This run uses the IHP SG13G2 PDK with a modified .lib file. The gates' delay, capacitance and power values were changed, so the results differ from those of the original IHP SG13G2. The other PDK files (.lef, .gds, wire RC) are unchanged.

===== config.mk =====
export PLATFORM = ihp-sg13g2
export DESIGN_NAME = mem_access_stage_flat
export DESIGN_NICKNAME = d
export VERILOG_FILES = /design/src/rtl/mem_access_stage_if.sv /design/src/rtl/mem_access_stage.sv /design/src/flat_wrapper.sv
export SDC_FILE = /design/constraint.sdc
export NUM_CORES = 1
export LEC_CHECK = 0
export BUFFER_PORTS_ARGS = -buffer_cell sg13g2_buf_2
export CAP_MARGIN = 0
export CORE_UTILIZATION = 35
export DETAILED_ROUTE_END_ITERATION = 8
export LIB_FILES = /design/modified/sg13g2_stdcell_typ_1p20V_25C.lib
export PLACE_DENSITY = 0.72
export SKIP_CTS_REPAIR_TIMING = 1
export SYNTH_ARGS = -nofsm -noshare
export SYNTH_HDL_FRONTEND = slang
export SYNTH_SLANG_ARGS = --single-unit

===== constraint.sdc =====
create_clock -name clk -period 1 [get_ports clk]
set_input_delay 0.15 -clock clk [delete_from_list [all_inputs] [get_ports clk]]
set_output_delay 0.15 -clock clk [all_outputs]
set_load 0.005 [all_outputs]

===== src/rtl/mem_access_stage_if.sv =====
// Data-memory bus between the MEM stage (master) and the data memory (slave).
// A request (d_readM or d_writeM) stays asserted until the rising edge on which d_ack=1 is sampled.
interface mem_access_stage_if #(parameter int WORD_SIZE = 16) ();
    logic                 d_readM;
    logic                 d_writeM;
    logic [WORD_SIZE-1:0] d_address;
    logic [WORD_SIZE-1:0] d_data_out;
    logic [WORD_SIZE-1:0] d_data_in;
    logic                 d_ack;

    modport master (
        output d_readM, d_writeM, d_address, d_data_out,
        input  d_data_in, d_ack
    );

    modport slave (
        input  d_readM, d_writeM, d_address, d_data_out,
        output d_data_in, d_ack
    );
endinterface


===== src/rtl/mem_access_stage.sv =====
// MEM pipeline stage: EX/MEM latch plus an IDLE/WAIT/DONE access FSM that stalls upstream
// stages while a load or store is outstanding on the data-memory bus.
module mem_access_stage #(
    parameter int WORD_SIZE = 16
) (
    input  logic                 clk,
    input  logic                 reset_n,
    input  logic                 ex_valid,
    input  logic [WORD_SIZE-1:0] ex_alu_result,
    input  logic [WORD_SIZE-1:0] ex_store_data,
    input  logic [1:0]           ex_rd,
    input  logic                 ex_mem_read,
    input  logic                 ex_mem_write,
    input  logic                 ex_mem_to_reg,
    input  logic                 ex_reg_write,
    input  logic                 ex_is_wwd,
    output logic                 mem_stall,
    mem_access_stage_if.master   dmem,
    output logic                 wb_valid,
    output logic                 wb_mem_to_reg,
    output logic                 wb_reg_write,
    output logic                 wb_is_wwd,
    output logic [WORD_SIZE-1:0] wb_mem_data,
    output logic [WORD_SIZE-1:0] wb_alu_result,
    output logic [1:0]           wb_rd,
    output logic                 fwd_reg_write,
    output logic [1:0]           fwd_rd,
    output logic [WORD_SIZE-1:0] fwd_value,
    output logic [1:0]           fsm_state
);

    localparam logic [1:0] ST_IDLE = 2'b00;
    localparam logic [1:0] ST_WAIT = 2'b01;
    localparam logic [1:0] ST_DONE = 2'b10;

    logic                 l_valid;
    logic [WORD_SIZE-1:0] l_alu_result;
    logic [WORD_SIZE-1:0] l_store_data;
    logic [1:0]           l_rd;
    logic                 l_mem_read;
    logic                 l_mem_write;
    logic                 l_mem_to_reg;
    logic                 l_reg_write;
    logic                 l_is_wwd;
    logic [WORD_SIZE-1:0] mem_data;
    logic [1:0]           state;

    logic is_mem;
    logic req_active;

    assign is_mem     = l_valid & (l_mem_read | l_mem_write);
    assign req_active = is_mem & ((state == ST_IDLE) | (state == ST_WAIT));

    // d_ack is only meaningful in WAIT; IDLE always spends one cycle presenting the request.
    always_ff @(posedge clk or negedge reset_n) begin
        if (!reset_n) begin
            l_valid      <= 1'b0;
            l_alu_result <= '0;
            l_store_data <= '0;
            l_rd         <= 2'b00;
            l_mem_read   <= 1'b0;
            l_mem_write  <= 1'b0;
            l_mem_to_reg <= 1'b0;
            l_reg_write  <= 1'b0;
            l_is_wwd     <= 1'b0;
            mem_data     <= '0;
            state        <= ST_IDLE;
        end else begin
            if (!mem_stall) begin
                l_valid      <= ex_valid;
                l_alu_result <= ex_alu_result;
                l_store_data <= ex_store_data;
                l_rd         <= ex_rd;
                l_mem_read   <= ex_mem_read;
                l_mem_write  <= ex_mem_write;
                l_mem_to_reg <= ex_mem_to_reg;
                l_reg_write  <= ex_reg_write;
                l_is_wwd     <= ex_is_wwd;
            end
            case (state)
                ST_IDLE: if (is_mem) state <= ST_WAIT;
                ST_WAIT: begin
                    if (dmem.d_ack) begin
                        state <= ST_DONE;
                        if (l_mem_read) mem_data <= dmem.d_data_in;
                    end
                end
                ST_DONE: state <= ST_IDLE;
                default: state <= ST_IDLE;
            endcase
        end
    end

    assign mem_stall       = req_active;
    assign dmem.d_readM    = req_active & l_mem_read;
    // A dual-control op is executed as a read only.
    assign dmem.d_writeM   = req_active & l_mem_write & ~l_mem_read;
    assign dmem.d_address  = req_active ? l_alu_result : '0;
    assign dmem.d_data_out = req_active ? l_store_data : '0;

    assign wb_valid      = l_valid & (~is_mem | (state == ST_DONE));
    assign wb_mem_to_reg = wb_valid & l_mem_to_reg;
    assign wb_reg_write  = wb_valid & l_reg_write;
    assign wb_is_wwd     = wb_valid & l_is_wwd;
    assign wb_mem_data   = mem_data;
    assign wb_alu_result = l_alu_result;
    assign wb_rd         = l_rd;

    assign fwd_reg_write = l_valid & l_reg_write & ~l_mem_to_reg;
    assign fwd_rd        = l_rd;
    assign fwd_value     = l_alu_result;
    assign fsm_state     = state;

endmodule


===== src/flat_wrapper.sv =====
// flat-port wrapper written by rule: the top's interface ports become plain ports
module mem_access_stage_flat 
#(
    parameter int WORD_SIZE = 16
)
  (clk, reset_n, ex_valid, ex_alu_result, ex_store_data, ex_rd, ex_mem_read, ex_mem_write, ex_mem_to_reg, ex_reg_write, ex_is_wwd, mem_stall, wb_valid, wb_mem_to_reg, wb_reg_write, wb_is_wwd, wb_mem_data, wb_alu_result, wb_rd, fwd_reg_write, fwd_rd, fwd_value, fsm_state, dmem_d_readM, dmem_d_writeM, dmem_d_address, dmem_d_data_out, dmem_d_data_in, dmem_d_ack);
  mem_access_stage_if #(.WORD_SIZE(WORD_SIZE)) dmem_i ();
  input  logic clk;
  input  logic reset_n;
  input  logic ex_valid;
  input  logic [WORD_SIZE-1:0] ex_alu_result;
  input  logic [WORD_SIZE-1:0] ex_store_data;
  input  logic [1:0] ex_rd;
  input  logic ex_mem_read;
  input  logic ex_mem_write;
  input  logic ex_mem_to_reg;
  input  logic ex_reg_write;
  input  logic ex_is_wwd;
  output logic mem_stall;
  output logic wb_valid;
  output logic wb_mem_to_reg;
  output logic wb_reg_write;
  output logic wb_is_wwd;
  output logic [WORD_SIZE-1:0] wb_mem_data;
  output logic [WORD_SIZE-1:0] wb_alu_result;
  output logic [1:0] wb_rd;
  output logic fwd_reg_write;
  output logic [1:0] fwd_rd;
  output logic [WORD_SIZE-1:0] fwd_value;
  output logic [1:0] fsm_state;
  output wire logic [$bits(dmem_i.d_readM)-1:0] dmem_d_readM;
  output wire logic [$bits(dmem_i.d_writeM)-1:0] dmem_d_writeM;
  output wire logic [$bits(dmem_i.d_address)-1:0] dmem_d_address;
  output wire logic [$bits(dmem_i.d_data_out)-1:0] dmem_d_data_out;
  input wire logic [$bits(dmem_i.d_data_in)-1:0] dmem_d_data_in;
  input wire logic [$bits(dmem_i.d_ack)-1:0] dmem_d_ack;
  assign dmem_d_readM = dmem_i.d_readM;
  assign dmem_d_writeM = dmem_i.d_writeM;
  assign dmem_d_address = dmem_i.d_address;
  assign dmem_d_data_out = dmem_i.d_data_out;
  assign dmem_i.d_data_in = dmem_d_data_in;
  assign dmem_i.d_ack = dmem_d_ack;
  mem_access_stage #(.WORD_SIZE(WORD_SIZE)) u_core (.clk(clk), .reset_n(reset_n), .ex_valid(ex_valid), .ex_alu_result(ex_alu_result), .ex_store_data(ex_store_data), .ex_rd(ex_rd), .ex_mem_read(ex_mem_read), .ex_mem_write(ex_mem_write), .ex_mem_to_reg(ex_mem_to_reg), .ex_reg_write(ex_reg_write), .ex_is_wwd(ex_is_wwd), .mem_stall(mem_stall), .dmem(dmem_i), .wb_valid(wb_valid), .wb_mem_to_reg(wb_mem_to_reg), .wb_reg_write(wb_reg_write), .wb_is_wwd(wb_is_wwd), .wb_mem_data(wb_mem_data), .wb_alu_result(wb_alu_result), .wb_rd(wb_rd), .fwd_reg_write(fwd_reg_write), .fwd_rd(fwd_rd), .fwd_value(fwd_value), .fsm_state(fsm_state));
endmodule

===== ihp-sg13g2_excerpts/config.mk =====
# From ihp-sg13g2/config.mk (excerpt)
# The design's config.mk overrides what is set with ?=.
export DONT_USE_CELLS += \
sg13g2_lgcp_1 \
sg13g2_sighold \
sg13g2_slgcp_1 \
sg13g2_dfrbp_2
export IO_PLACER_V ?= Metal2
export IO_PLACER_H ?= Metal3
export MIN_ROUTING_LAYER    ?= Metal2
export MAX_ROUTING_LAYER    ?= Metal5

===== ihp-sg13g2_excerpts/tech.lef =====
# From ihp-sg13g2/lef/sg13g2_tech.lef (excerpt)
LAYER Metal1
  TYPE ROUTING ;
  DIRECTION HORIZONTAL ;
  PITCH 0.42 ;
  WIDTH 0.16 ;
END Metal1
LAYER Metal2
  TYPE ROUTING ;
  DIRECTION VERTICAL ;
  PITCH 0.48 ;
  WIDTH 0.20 ;
END Metal2
LAYER Metal3
  TYPE ROUTING ;
  DIRECTION HORIZONTAL ;
  PITCH 0.42 ;
  WIDTH 0.20 ;
END Metal3
LAYER Metal4
  TYPE ROUTING ;
  DIRECTION VERTICAL ;
  PITCH 0.48 ;
  WIDTH 0.20 ;
END Metal4
LAYER Metal5
  TYPE ROUTING ;
  DIRECTION HORIZONTAL ;
  PITCH 0.42 ;
  WIDTH 0.20 ;
END Metal5
# From ihp-sg13g2/lef/sg13g2_stdcell.lef (excerpt)
SITE CoreSite
  CLASS CORE ;
  SIZE 0.48 BY 3.78 ;
END CoreSite

===== ihp-sg13g2_excerpts/setRC.tcl =====
# From ihp-sg13g2/setRC.tcl (excerpt)
# kohm/um and pF/um, for estimates until the routed wires are extracted.
set_layer_rc -layer Metal2 -resistance 2.53519E-03 -capacitance 1.69121E-04
set_layer_rc -layer Metal3 -resistance 1.54329E-03 -capacitance 1.82832E-04
set_layer_rc -layer Metal4 -resistance 6.31424E-04 -capacitance 1.66454E-04
set_layer_rc -layer Metal5 -resistance 6.84051E-04 -capacitance 8.57431E-05
set_wire_rc -signal -resistance 2.07259E-03 -capacitance 1.73072E-04
set_wire_rc -clock -resistance 2.48603E-03 -capacitance 1.44812E-04

===== ihp-sg13g2_excerpts/modified/cells.lib =====
/* modified .lib (not the original values) */
/* An excerpt, not the whole library; the values are the modified ones that the flow read. It holds,
   for a selection of cell families, the type with the most instances after synthesis (run 1). Some
   cells of the worst setup path after layout (run 1) are included. Some of that path's arcs have
   their delay table, with only the index points near the path's slews and loads. The other tables
   are samples, cut to their first index points. Everything else is left out. */
/* /design/modified/sg13g2_stdcell_typ_1p20V_25C.lib (modified) */
library (sg13g2_stdcell_typ_1p20V_25C) {
  delay_model : table_lookup;
  capacitive_load_unit (1,pf);
  leakage_power_unit : "1pW";
  time_unit : "1ns";
  voltage_unit : "1V";
  nom_voltage : 1.2;
  power_lut_template (POWER_7x7ds1) {
    variable_1 : input_transition_time;
    variable_2 : total_output_net_capacitance;
  }
  lu_table_template (TIMING_DELAY_7x7ds1) {
    variable_1 : input_net_transition;
    variable_2 : total_output_net_capacitance;
  }
  power_lut_template (passive_POWER_7x1ds1) {
    variable_1 : input_transition_time;
  }
  cell (sg13g2_a21oi_1) {
    area : 9.072;
    cell_leakage_power : 85.8578;
    pin (Y) {
      direction : "output";
      function : "!((A1*A2)+B1)";
      timing () {
        related_pin : "A1";
        timing_sense : negative_unate;
        timing_type : combinational;
        cell_rise (TIMING_DELAY_7x7ds1) {
          index_1 ("0.0186, 0.0966, 0.174");
          index_2 ("0.001, 0.0234");
          values ( \
            "0.0375282, 0.142962", \
            "0.0581182, 0.16893", \
            "0.0693893, 0.190762" \
          );
        }
      }
    }
    pin (A1) {
      direction : "input";
      capacitance : 0.00229058;
    }
    pin (A2) {
      direction : "input";
      capacitance : 0.00231761;
    }
    pin (B1) {
      direction : "input";
      capacitance : 0.0021875;
    }
  }
  cell (sg13g2_and2_1) {
    area : 9.072;
    cell_leakage_power : 104.584;
    pin (X) {
      direction : "output";
      function : "(A*B)";
      internal_power () {
        related_pin : "B";
        rise_power (POWER_7x7ds1) {
          index_1 ("0.0186, 0.0966");
          index_2 ("0.001, 0.0234, 0.039");
          values ( \
            "0.00913822, 0.00960888, 0.00961163", \
            "0.00884992, 0.00927124, 0.0093839" \
          );
        }
      }
    }
    pin (A) {
      direction : "input";
      capacitance : 0.00193235;
    }
    pin (B) {
      direction : "input";
      capacitance : 0.00192745;
    }
  }
  cell (sg13g2_and2_2) {
    area : 10.8864;
    pin (X) {
      direction : "output";
      function : "(A*B)";
      timing () {
        related_pin : "B";
        timing_sense : positive_unate;
        timing_type : combinational;
        cell_rise (TIMING_DELAY_7x7ds1) {
          index_1 ("0.0186, 0.0966");
          index_2 ("0.001, 0.0468");
          values ( \
            "0.061331, 0.116595", \
            "0.0851901, 0.140955" \
          );
        }
      }
    }
    pin (A) {
      direction : "input";
      capacitance : 0.00192937;
    }
    pin (B) {
      direction : "input";
      capacitance : 0.00194045;
    }
  }
  cell (sg13g2_buf_1) {
    area : 7.2576;
    cell_leakage_power : 56.2617;
    pin (X) {
      direction : "output";
      function : "A";
    }
    pin (A) {
      direction : "input";
      capacitance : 0.00194652;
    }
  }
  cell (sg13g2_buf_2) {
    area : 9.072;
    pin (X) {
      direction : "output";
      function : "A";
      timing () {
        related_pin : "A";
        timing_sense : positive_unate;
        timing_type : combinational;
        cell_rise (TIMING_DELAY_7x7ds1) {
          index_1 ("0.0186, 0.0966");
          index_2 ("0.001, 0.0468");
          values ( \
            "0.0431726, 0.0971755", \
            "0.0720015, 0.126837" \
          );
        }
      }
    }
    pin (A) {
      direction : "input";
      capacitance : 0.00225256;
    }
  }
  cell (sg13g2_buf_4) {
    area : 14.5152;
    pin (X) {
      direction : "output";
      function : "A";
      timing () {
        related_pin : "A";
        timing_sense : positive_unate;
        timing_type : combinational;
        cell_rise (TIMING_DELAY_7x7ds1) {
          index_1 ("0.0186, 0.0966");
          index_2 ("0.001, 0.0936");
          values ( \
            "0.0545643, 0.112783", \
            "0.0866727, 0.145803" \
          );
        }
      }
    }
    pin (A) {
      direction : "input";
      capacitance : 0.00318385;
    }
  }
  cell (sg13g2_dfrbpq_1) {
    area : 48.9888;
    cell_leakage_power : 372.677;
    pin (Q) {
      direction : "output";
      function : "IQ";
    }
    pin (CLK) {
      direction : "input";
      capacitance : 0.00229883;
      internal_power () {
        rise_power (passive_POWER_7x1ds1) {
          index_1 ("0.0186, 0.0966, 0.174");
          values ( \
            "0.0114887, 0.0110869, 0.0111144" \
          );
        }
      }
    }
    pin (D) {
      direction : "input";
      capacitance : 0.00117828;
    }
    pin (RESET_B) {
      direction : "input";
      capacitance : 0.00422193;
    }
    ff (IQ,IQN) {
      clear : "RESET_B'";
      clocked_on : "CLK";
      next_state : "D";
    }
  }
  cell (sg13g2_dfrbpq_2) {
    area : 50.8032;
    pin (Q) {
      direction : "output";
      function : "IQ";
      timing () {
        related_pin : "CLK";
        timing_sense : non_unate;
        timing_type : rising_edge;
        cell_rise (TIMING_DELAY_7x7ds1) {
          index_1 ("0.0186, 0.0966, 0.174");
          index_2 ("0.001, 0.0468, 0.078");
          values ( \
            "0.0988126, 0.141155, 0.166854", \
            "0.120967, 0.163303, 0.188983", \
            "0.136122, 0.178449, 0.204105" \
          );
        }
      }
    }
    pin (CLK) {
      direction : "input";
      capacitance : 0.00230662;
    }
    pin (D) {
      direction : "input";
      capacitance : 0.00118132;
    }
    pin (RESET_B) {
      direction : "input";
      capacitance : 0.0042585;
    }
    ff (IQ,IQN) {
      clear : "RESET_B'";
      clocked_on : "CLK";
      next_state : "D";
    }
  }
  cell (sg13g2_inv_1) {
    area : 5.4432;
    cell_leakage_power : 35.9118;
    pin (Y) {
      direction : "output";
      function : "!(A)";
      timing () {
        related_pin : "A";
        timing_sense : negative_unate;
        timing_type : combinational;
        cell_rise (TIMING_DELAY_7x7ds1) {
          index_1 ("0.0186, 0.0966");
          index_2 ("0.001, 0.0234");
          values ( \
            "0.0160405, 0.0662196", \
            "0.0310701, 0.0993556" \
          );
        }
      }
    }
    pin (A) {
      direction : "input";
      capacitance : 0.00229396;
    }
  }
  cell (sg13g2_mux2_1) {
    area : 18.144;
    cell_leakage_power : 224.168;
    pin (X) {
      direction : "output";
      function : "(!S*A0)+(S*A1)";
      timing () {
        related_pin : "A0";
        timing_sense : positive_unate;
        timing_type : combinational;
        cell_rise (TIMING_DELAY_7x7ds1) {
          index_1 ("0.0186, 0.0966, 0.174");
          index_2 ("0.001, 0.0234, 0.039");
          values ( \
            "0.0629876, 0.119291, 0.154682", \
            "0.0913016, 0.14787, 0.183338", \
            "0.110569, 0.16785, 0.203431" \
          );
        }
      }
      internal_power () {
        related_pin : "S";
        rise_power (POWER_7x7ds1) {
          index_1 ("0.0186, 0.0966");
          index_2 ("0.001, 0.0234, 0.039");
          values ( \
            "0.0144321, 0.0150372, 0.0150809", \
            "0.0142868, 0.0148613, 0.0149542" \
          );
        }
      }
    }
    pin (A0) {
      direction : "input";
      capacitance : 0.00197419;
    }
    pin (A1) {
      direction : "input";
      capacitance : 0.00204807;
    }
    pin (S) {
      direction : "input";
      capacitance : 0.00358572;
    }
  }
  cell (sg13g2_nand2b_1) {
    area : 9.072;
    cell_leakage_power : 118.329;
    pin (Y) {
      direction : "output";
      function : "!(!A_N*B)";
      timing () {
        related_pin : "A_N";
        timing_sense : positive_unate;
        timing_type : combinational;
        cell_rise (TIMING_DELAY_7x7ds1) {
          index_1 ("0.0186, 0.0966, 0.174");
          index_2 ("0.001, 0.0234");
          values ( \
            "0.0385465, 0.0869966", \
            "0.0632264, 0.112099", \
            "0.0787915, 0.128111" \
          );
        }
      }
    }
    pin (A_N) {
      direction : "input";
      capacitance : 0.00156953;
    }
    pin (B) {
      direction : "input";
      capacitance : 0.00211776;
    }
  }
  cell (sg13g2_nor2b_1) {
    area : 9.072;
    cell_leakage_power : 83.3651;
    pin (Y) {
      direction : "output";
      function : "!(A+!B_N)";
      timing () {
        related_pin : "A";
        timing_sense : negative_unate;
        timing_type : combinational;
        cell_rise (TIMING_DELAY_7x7ds1) {
          index_1 ("0.0186, 0.0966");
          index_2 ("0.001, 0.0234, 0.039");
          values ( \
            "0.0257851, 0.122704, 0.188527", \
            "0.0425255, 0.148453, 0.214359" \
          );
        }
      }
    }
    pin (A) {
      direction : "input";
      capacitance : 0.00280654;
    }
    pin (B_N) {
      direction : "input";
      capacitance : 0.00217529;
    }
  }
  cell (sg13g2_o21ai_1) {
    area : 9.072;
    cell_leakage_power : 62.0536;
    pin (Y) {
      direction : "output";
      function : "!((A1+A2)*B1)";
      timing () {
        related_pin : "A1";
        timing_sense : negative_unate;
        timing_type : combinational;
        cell_rise (TIMING_DELAY_7x7ds1) {
          index_1 ("0.0186, 0.0966, 0.174");
          index_2 ("0.001, 0.0234");
          values ( \
            "0.0541416, 0.181138", \
            "0.0772321, 0.207386", \
            "0.092246, 0.22985" \
          );
        }
      }
    }
    pin (A1) {
      direction : "input";
      capacitance : 0.00269724;
    }
    pin (A2) {
      direction : "input";
      capacitance : 0.00267248;
    }
    pin (B1) {
      direction : "input";
      capacitance : 0.0025677;
    }
  }
  cell (sg13g2_or2_1) {
    area : 9.072;
    cell_leakage_power : 111.448;
    pin (X) {
      direction : "output";
      function : "(A+B)";
      timing () {
        related_pin : "B";
        timing_sense : positive_unate;
        timing_type : combinational;
        cell_rise (TIMING_DELAY_7x7ds1) {
          index_1 ("0.0186, 0.0966");
          index_2 ("0.001, 0.0234");
          values ( \
            "0.0511469, 0.11546", \
            "0.0846373, 0.149633" \
          );
        }
      }
    }
    pin (A) {
      direction : "input";
      capacitance : 0.00187625;
    }
    pin (B) {
      direction : "input";
      capacitance : 0.00174581;
    }
  }
}

The following results are with the modified .lib, not the original.
Word-level counts from Yosys, hierarchy flattened
Index checks and enable logic that the tools add are counted.
- equal/unequal tests: 4
- muxes and demuxes: 5
- bitwise gates (word level): 17
- reductions and logical operators: 3
- operators by type and width (kind ; count):
    $mux W16 ; 2
    $and A1 B1 Y1 ; 11
    $mux W2 ; 2
    $pmux W2 S2 ; 1
    $not A1 Y1 ; 3
    $or A1 B1 Y1 ; 3
    $reduce_and A3 Y1 ; 1
    $eq A2 B1 Y1 const B ; 1
    $eq A2 B2 Y1 const B ; 1
    $logic_not A2 Y1 ; 1
    $ne A2 B1 Y1 const B ; 1
    $ne A2 B2 Y1 const B ; 1
    $reduce_and A2 Y1 ; 1
- bits in registers: 58
- output and inout port bits: 94
- logic and storage cells: 40

Logic depth before layout (Yosys ltp)
Gate-level depths: netlist (run 1).
- word-level depth: 6
- depth in mapped cells: 5
- mapped depth without buffers: 3

Worst setup path after synthesis (run 1)
No wires, ideal clock.
- path type: register -> output
- from: register u_core.l_mem_read
- to: output dmem_d_address[10]
- data arrival time: 458 ps
- required time: 850 ps
- setup slack: 392 ps
- cell stages (with the launch flop): 6
- path through: dfrbpq_1 or2_1 and2_1 buf_8 buf_2 and2_1
- cells in the longest elaborated chain, start to end: 4
- ends and longest elaborated chain (element ; RTL line ; source):
    from (decl) ; mem_access_stage.sv:40 ; logic l_mem_read;
    from (signal assigned) ; mem_access_stage.sv:74 ; l_mem_read <= ex_mem_read;
    $or A1 B1 Y1 ; mem_access_stage.sv:51 ; assign is_mem = l_valid & (l_mem_read | l_mem_write);
    $and A1 B1 Y1 ; mem_access_stage.sv:51 ;
    $and A1 B1 Y1 ; mem_access_stage.sv:52 ; assign req_active = is_mem & ((state == ST_IDLE) | (state == ST_WAIT));
    via mem_stall ; flat_wrapper.sv:19 ; output logic mem_stall;
    $mux W16 ; mem_access_stage.sv:98 ; assign dmem.d_address = req_active ? l_alu_result : '0;
    to (decl) ; flat_wrapper.sv:33 ; output wire logic [$bits(dmem_i.d_address)-1:0] dmem_d_address;
The timed path passes the listed nets, and every way through them passes these cells.

Worst setup path after layout (run 1)
- from: register u_core.l_mem_read
- to: output dmem_d_data_out[7]
- cells in the longest elaborated chain, start to end: 4
- ends and longest elaborated chain (element ; RTL line ; source):
    $or A1 B1 Y1 ; mem_access_stage.sv:51 ;
    $and A1 B1 Y1 ; mem_access_stage.sv:51 ;
    $and A1 B1 Y1 ; mem_access_stage.sv:52 ;
    $mux W16 ; mem_access_stage.sv:99 ; assign dmem.d_data_out = req_active ? l_store_data : '0;
    to (decl) ; flat_wrapper.sv:34 ; output wire logic [$bits(dmem_i.d_data_out)-1:0] dmem_d_data_out;
No other way between the ends.

Use of the excerpt's cells after synthesis (run 1)
- instances and area (library cell ; count ; area of all instances (µm²)):
    dfrbpq_1 ; 58 ; 2841.4
    mux2_1 ; 53 ; 961.6
    and2_1 ; 38 ; 344.7
    buf_1 ; 18 ; 130.6
    inv_1 ; 4 ; 21.8
    buf_2 ; 3 ; 27.2
    a21oi_1 ; 2 ; 18.1
    nand2b_1 ; 2 ; 18.1
    nor2b_1 ; 2 ; 18.1
    or2_1 ; 2 ; 18.1
    buf_4 ; 1 ; 14.5
    o21ai_1 ; 1 ; 9.1
    types not in the excerpt (8) ; 12 ; 293.9
    total ; 196 ; 4717.4

Slew, load and delay along the final worst setup path (run 1)
Loads are pin plus wire capacitance. Wire resistance can move a delay away from a plain table lookup.
- path type: register -> output
- clock arrival at the launching flip-flop: 0.2244 ns
- arc by arc (library cell ; arc ; edges ; input wire delay (ns) ; input slew (ns) ; load capacitance (pF) ; cell delay (ns) ; arrival at the output (ns)):
    dfrbpq_2 ; CLK->Q ; rise->rise ; 0.0000 ; 0.0217 ; 0.0152 ; 0.1128 ; 0.3371
    or2_1 ; B->X ; rise->rise ; 0.0002 ; 0.0259 ; 0.0100 ; 0.0802 ; 0.4175
    and2_2 ; B->X ; rise->rise ; 0.0001 ; 0.0487 ; 0.0339 ; 0.1097 ; 0.5273
    buf_8 ; A->X ; rise->rise ; 0.0012 ; 0.0601 ; 0.0342 ; 0.0683 ; 0.5968
    buf_4 ; A->X ; rise->rise ; 0.0008 ; 0.0240 ; 0.0344 ; 0.0775 ; 0.6752
    and2_1 ; B->X ; rise->rise ; 0.0008 ; 0.0380 ; 0.0044 ; 0.0632 ; 0.7391
    buf_2 ; A->X ; rise->rise ; 0.0000 ; 0.0222 ; 0.0078 ; 0.0524 ; 0.7916
- data arrival time: 0.7917 ns
- required time: 0.8500 ns
- setup slack: 0.0583 ns

The following results are with the modified .lib, not the original.
==> results.tsv, run 1 <==
stage	metric	value	unit
status	status	finished with violations	
status	failing checks	fanout limit	
worst_setup_path	worst reg-to-reg setup slack	0.28	ns
cts	htree depth	4	
cts	CTS clk-pin slew, worst paths	0.02	ns
placement	placed wire-length estimate	8.44	mm
sta	Max Slew Vio Count	0	
worst_setup_path	WS Path Type	flip-flop to output port	
sta	Period minus WS final	0.942	ns
sta	Max Fclk	1060	MHz
min_path	hold depth	2	
yosys	synth cell count leaders	dfrbpq_1 (58), mux2_1 (53), and2_1 (38)	
global_route	first-pass GRT wire length	14.5	mm
yosys	Mapped Area	4720	um2
die	I/O pin count	153	
drt	Via Count	1898	
yosys	Synth cell types	20	
sta	max_slew headroom	93.9	%
placement	routability cong.	0.539	
sta	Final Hold Fails	0	
yosys	largest cells by area after synthesis	dfrbpq_1 (60%), mux2_1 (20%), and2_1 (7.3%), buf_16 (3.8%), buf_1 (2.8%)	
yosys	combinational family with the most area after synthesis	multiplexers	
yosys	post-synthesis cell count	196	
die	Tapcells	0	
die	Initial Util	36.0	%
cts	CTS Buffer Depth	2	
drt	drt total wl	10.3	mm
global_route	pin count of the biggest net entering global routing	17	
cts	CTS tree	done	
die	die area	22800	um2
global_route	number of global-route vias before repair	2070	
worst_setup_path	Critical Path Source Type	flip-flop	
power_and_ir_drop	Pwr Density	1900	nW/um2
worst_setup_path	CP max stage delay	0.11	ns
worst_setup_path	Worst R2R Path Depth	6	
sta	worst hold slack	0.0342	ns
worst_setup_path	CP Data Required Time	0.85	ns
yosys	post-synth top area share	60.2	%
cts	Worst-Skew Late Latency	0.23	ns
sta	Slew @ Worst Pin	0.152	ns
worst_setup_path	Worst Setup SP	u_core.l_mem_read	
power_and_ir_drop	Worst VDD drop	12.2	mV
finish	Area Overhead vs Synth	36.4	%
drt	DRT iter0 DRCs	41	
drt	Routed Antenna Nets	0	
sta	Clock Skews	0.00382	ns
global_route	GRT overflow	0	
worst_setup_path	CP max FO	8	
placement	number of port buffers	152	
yosys	post-synthesis compound-gate area fraction	0.846	%
finish	NumNets Final	430	
die	Chip Height	151	um
drt	via/cell ratio	5.06	
worst_setup_path	end of the critical path	dmem_d_data_out[7]	
yosys	synth warn	1	
min_path	HP Class	input pin to flip-flop	
worst_setup_path	Reg2Reg Capture Point	u_core.l_store_data[13]	
global_route	initial antenna violation count	0	
worst_setup_path	WP data arrival	0.79	ns
yosys	mux share of post-synthesis cell area	20.4	%
worst_setup_path	CP Cell Sequence	or2_1 -> and2_2 -> buf_8 -> buf_4 -> and2_1 -> buf_2	
die	FP Rows	30	
cts	clock sink count	58	
sta	RSZ-0062 raised after global routing	yes	
yosys	Mapped Avg Cell Area	24.1	um2
yosys	Syn Nets	255	
drt	drt wl/cell	27.5	um
global_route	Tot GR Track Use	5.90	%
job	max_cap viols	0	
die	die width	151	um
sta	Final period util	94.2	%
yosys	post-synthesis sequential area ratio	60.2	%
worst_setup_path	Critical-path top delay cell	dfrbpq_2	
sta	setup_tns	0	ns
drt	drt first pass iters	4	
yosys	xor and xnor area share after synthesis	0	%
yosys	simple-gate share of the synthesized area	9.58	%
power_and_ir_drop	Leakage	0.246	uW
yosys	count leader, synth	dfrbpq_1	
sta	max-fanout violation count	1	
sta	final setup fails	0	
yosys	largest area contributor in the netlist	dfrbpq_1	
die	core outline area	13100	um2
worst_setup_path	CP endpoint kind	output port	
finish	Antenna diodes	0	
yosys	flops & latches, synth	58	
finish	share of cells above drive strength 1	48.5	%
drt	residual DRC count	0	
cts	Clk Tree Root Cell	buf_4	
cts	cts bufs inserted	17	
yosys	Post-synth top flop	dfrbpq_1	
worst_setup_path	r2r startpoint	u_core.l_mem_read	
## worst min-delay path by stage
| stage | from | to | slack (ns) |
|---|---|---|---|
| 3_3_place_gp | u_core.fsm_state[1] | u_core.fsm_state[0] | 0.18 |
| 4_1_cts | dmem_d_ack | u_core.fsm_state[1] | 0.02 |
| 3_5_place_dp | u_core.l_valid | u_core.fsm_state[0] | 0.18 |
| 5_1_grt | dmem_d_ack | u_core.fsm_state[1] | 0.009 |
| 2_1_floorplan | u_core.fsm_state[1] | u_core.fsm_state[0] | 0.16 |
| 6_report | dmem_d_ack | u_core.fsm_state[1] | 0.03 |
## area by class of cell
cell class	instances	area (um2)
fillers	736	6680
flip-flops and latches	58	2840
repair buffers	184	1690
multi-input cells	106	1460
clock buffers	17	392
clock inverters	6	32.7
inverters	4	21.8
## cells by family (layout without fill, tap and decap cells)
| kind of cell | Yosys count | count (layout) |
|---|---|---|
| flip-flops | 58 | 58 |
| AO/OA/AOI/OAI | 4 | 4 |
| multiplexers | 53 | 53 |
| buffers and inverters | 32 | 211 |
| AND/OR/NAND/NOR | 49 | 49 |
## stage by stage
| stage | total power (uW) | utilization (%) | cells | area [um2] | worst slack (ns) |
|---|---|---|---|---|---|
| finish | 12200 | 49.0 | 375 | 6430 | 0.0583 |
| global route | 12800 | 49.0 | 375 | 6430 | -0.0177 |
| CTS | 12000 | 48.3 | 372 | 6340 | -0.0795 |
| detailed placement | 9970 | 45.1 | 349 | 5910 | 0.160 |
| global placement | 9920 | 45.1 | 349 | 5910 | 0.217 |
| floorplan | 8470 | - | 196 | 4720 | 0.392 |
## placed cells by master (no fill, tap or decap), drive strengths merged, types with 2 or more instances in the layout
master	netlist	final
nor2b	2	2
and2	38	38
mux2	53	53
a21oi	2	2
nand2b	2	2
buf	28	201
or2	2	2
dfrbpq	58	58
inv	4	10
## power breakdown
group / switching [uW] / internal (uW)
clock: 591 / 1440
sequential: 419 / 4940
combinational: 1350 / 3460
total: 2360 / 9850
## per-layer routing
metal   vias up  GRT usage, %  wire length, um  share of wire [%]
Metal1     1035             -                -                  -
Metal4        0             0               20               0.19
Metal3        8          10.1             4800                 47
Metal5        -             0                0                  0
Metal2      855          13.8             5490                 53
## critical path: cells and delay by family, from the launching register on
kind	cells	cell delay [ns]
simple gates	3	0.25
flops	1	0.11
buf+inv	3	0.20
Power figures use the tool's default switching activity.
==> run 2, diff against run 1 <==
Settings changed: CORE_MARGIN from default to 20.
The following results are with the modified .lib, not the original.
==> run 2 against run 1 <==
Net effect: the run still ends with fanout limit unresolved; final cell count shrank 1.3%; worst hold slack lost 0.0028 ns; clock power about the same; sequential power about the same; first-iteration DRC count rose by 12%; register-to-register slack barely moved; die area is 6.7% higher; design area is 1.1% lower; via count shrank 2.6%; critical endpoint is now dmem_d_address[10].
==> results.tsv, run 2 (synthesis gave the netlist of run 1 again) <==
stage	metric	value	unit	change
cts	Worst-Skew Late Latency	0.23	ns	about the same
drt	drt wl/cell	28.9	um	+5.1%
power_and_ir_drop	logic gate share of total power	38.9	%	-0.5 points
cts	Clk Tree Root Cell	buf_4		
worst_setup_path	Reg2Reg Capture Point	u_core.wb_mem_data[2]		
sta	RSZ-0062 raised after global routing	yes		
finish	most frequent cells in the layout	buf_2 (153), dfrbpq_1 (58), mux2_1 (53), and2_1 (37), buf_1 (22)		
worst_setup_path	r2r startpoint	u_core.fsm_state[0]		
drt	drt first pass iters	4		unchanged
status	status	finished with violations		
placement	placed wire-length estimate	8.91	mm	+5.5%
drt	DRT iter0 DRCs	46		+12%
worst_setup_path	Worst R2R Path Depth	4		-2
worst_setup_path	CP endpoint kind	output port		
finish	NumNets Final	425		-1.2%
global_route	initial antenna violation count	0		unchanged
sta	Clock Skews	0.00295	ns	-0.000878 ns
cts	clock sink count	58		unchanged
sta	Period minus WS final	0.917	ns	-0.0245 ns
power_and_ir_drop	Pwr Density	1900	nW/um2	about the same
sta	setup_tns	0	ns	unchanged
drt	Via Count	1848		-2.6%
placement	Setup WS pre-CTS	0.188	ns	+0.0277 ns
die	FP Rows	30		unchanged
die	I/O pin count	153		unchanged
drt	Routed Antenna Nets	0		unchanged
sta	Final WS setup	0.0828	ns	+0.0245 ns
power_and_ir_drop	clock share of power	16.7	%	about the same
power_and_ir_drop	net switching power figure	2350	uW	-0.46%
sta	Final period util	91.7	%	-2.5 points
placement	routability cong.	0.552		+2.4%
power_and_ir_drop	Sw Ratio	19.5	%	+0.13 points
min_path	hold_sp	dmem_d_ack		
finish	most common cell after layout, fill and taps aside	buf_2		
worst_setup_path	WP data arrival	0.77	ns	-0.02 ns
worst_setup_path	worst reg-to-reg setup slack	0.29	ns	about the same
worst_setup_path	CP Data Required Time	0.85	ns	about the same
cts	CTS Buffer Depth	2		unchanged
drt	residual DRC count	0		unchanged
sta	max-fanout violation count	1		unchanged
worst_setup_path	CP max FO	8		unchanged
die	Chip Height	156	um	+3.3%
status	failing checks	fanout limit		
die	Initial Util	36.0	%	unchanged
global_route	GRT overflow	0		unchanged
sta	final setup fails	0		unchanged
die	core outline area	13100	um2	unchanged
drt	via/cell ratio	4.99		-1.3%
cts	cts bufs inserted	17		unchanged
job	max_cap viols	0		unchanged
worst_setup_path	Critical Path Source Type	flip-flop		
die	Tapcells	0		unchanged
power_and_ir_drop	Flop pwr share	44.4	%	+0.5 points
power_and_ir_drop	Worst VDD drop	17.2	mV	+41%
worst_setup_path	Worst Setup SP	u_core.l_valid		
power_and_ir_drop	total power	12100	uW	-1.1%
global_route	first-pass GRT wire length	15.5	mm	+7.0%
power_and_ir_drop	Leakage	0.247	uW	+0.65%
sta	Slew @ Worst Pin	0.138	ns	-0.0140 ns
global_route	Tot GR Track Use	6.06	%	+0.16 points
sta	Max Fclk	1090	MHz	+2.7%
global_route	pin count of the biggest net entering global routing	17		unchanged
sta	Final Hold Fails	0		unchanged
finish	Antenna diodes	0		unchanged
finish	FILL cells	756		+2.7%
finish	share of cells above drive strength 1	47.6	%	-0.97 points
worst_setup_path	WS Path Type	flip-flop to output port		
finish	Area Overhead vs Synth	34.8	%	
worst_setup_path	end of the critical path	dmem_d_address[10]		
global_route	number of global-route vias before repair	2108		+1.8%
cts	CTS tree	done		
placement	number of port buffers	152		unchanged
power_and_ir_drop	Pint	9720	uW	-1.3%
drt	drt total wl	10.7	mm	+3.7%
sta	max_slew headroom	94.5	%	+0.56 points
die	die area	24400	um2	+6.7%
die	die width	156	um	+3.3%
min_path	HP Class	input pin to flip-flop		
cts	CTS clk-pin slew, worst paths	0.02	ns	about the same
cts	htree depth	4		unchanged
sta	Max Slew Vio Count	0		unchanged
-- run 2: cell count changes in the layout (fill, tap and decap cells not counted) --
cell / delta
dfrbpq_2: -1
dfrbpq_1: +1
buf_8: -1
buf_4: -2
buf_2: -2
-- run 2: per-layer routing --
metal | global-route usage (%) | vias up | wire length, um | share of wire [%]
Metal5 | 0 | - | 0 | 0
Metal4 | 0 | 0 | 0 | 0
Metal3 | 10.4 | 0 | 5180 | 48
Metal2 | 14.3 | 817 | 5520 | 52
Metal1 | - | 1031 | - | -
-- run 2: how the worst min path moves through the flow --
stage                               end  slack, ns  cells past startpoint
finish              u_core.fsm_state[1]       0.03                      2
global route        u_core.fsm_state[1]       0.02                      2
global placement    u_core.fsm_state[0]       0.17                      1
floorplan           u_core.fsm_state[0]       0.16                      1
detailed placement  u_core.fsm_state[0]       0.18                      1
CTS                 u_core.fsm_state[1]       0.02                      2
-- run 2: power by group through the flow --
stage	Combinational [uW]	Clock, uW	Sequential, uW
5_1_grt	5060	2170	5480
3_3_place_gp	4590	0	5350
3_5_place_dp	4610	0	5380
4_1_cts	4640	2060	5380
6_report	4690	2020	5360
2_1_floorplan	3210	0	5260
-- run 2: per-stage QoR --
stage	instance area, um2	util [%]	std cells	hold slack, ns
floorplan	4720	-	196	0.162
global placement	5880	44.8	345	0.166
detailed placement	5880	44.8	345	0.176
CTS	6310	48.1	368	0.0180
global route	6360	48.5	370	0.0170
finish	6360	48.5	370	0.0314
-- run 2: area by class of cell --
cell class / instances / area, um2 / share of cell area, %
Inverter: 4 / 21.8 / 0.342
Sequential cell: 58 / 2840 / 44.7
Timing Repair Buffer: 179 / 1610 / 25.4
Clock inverter: 6 / 32.7 / 0.513
Clock buffer: 17 / 392 / 6.16
Multi-Input combinational cell: 106 / 1460 / 22.9
-- run 2: critical path: stages (launching register included) --
cell,delay (ns)
dfrbpq_1,0.11
nor2b_2,0.08
and2_2,0.10
buf_1,0.12
and2_1,0.08
buf_2,0.05
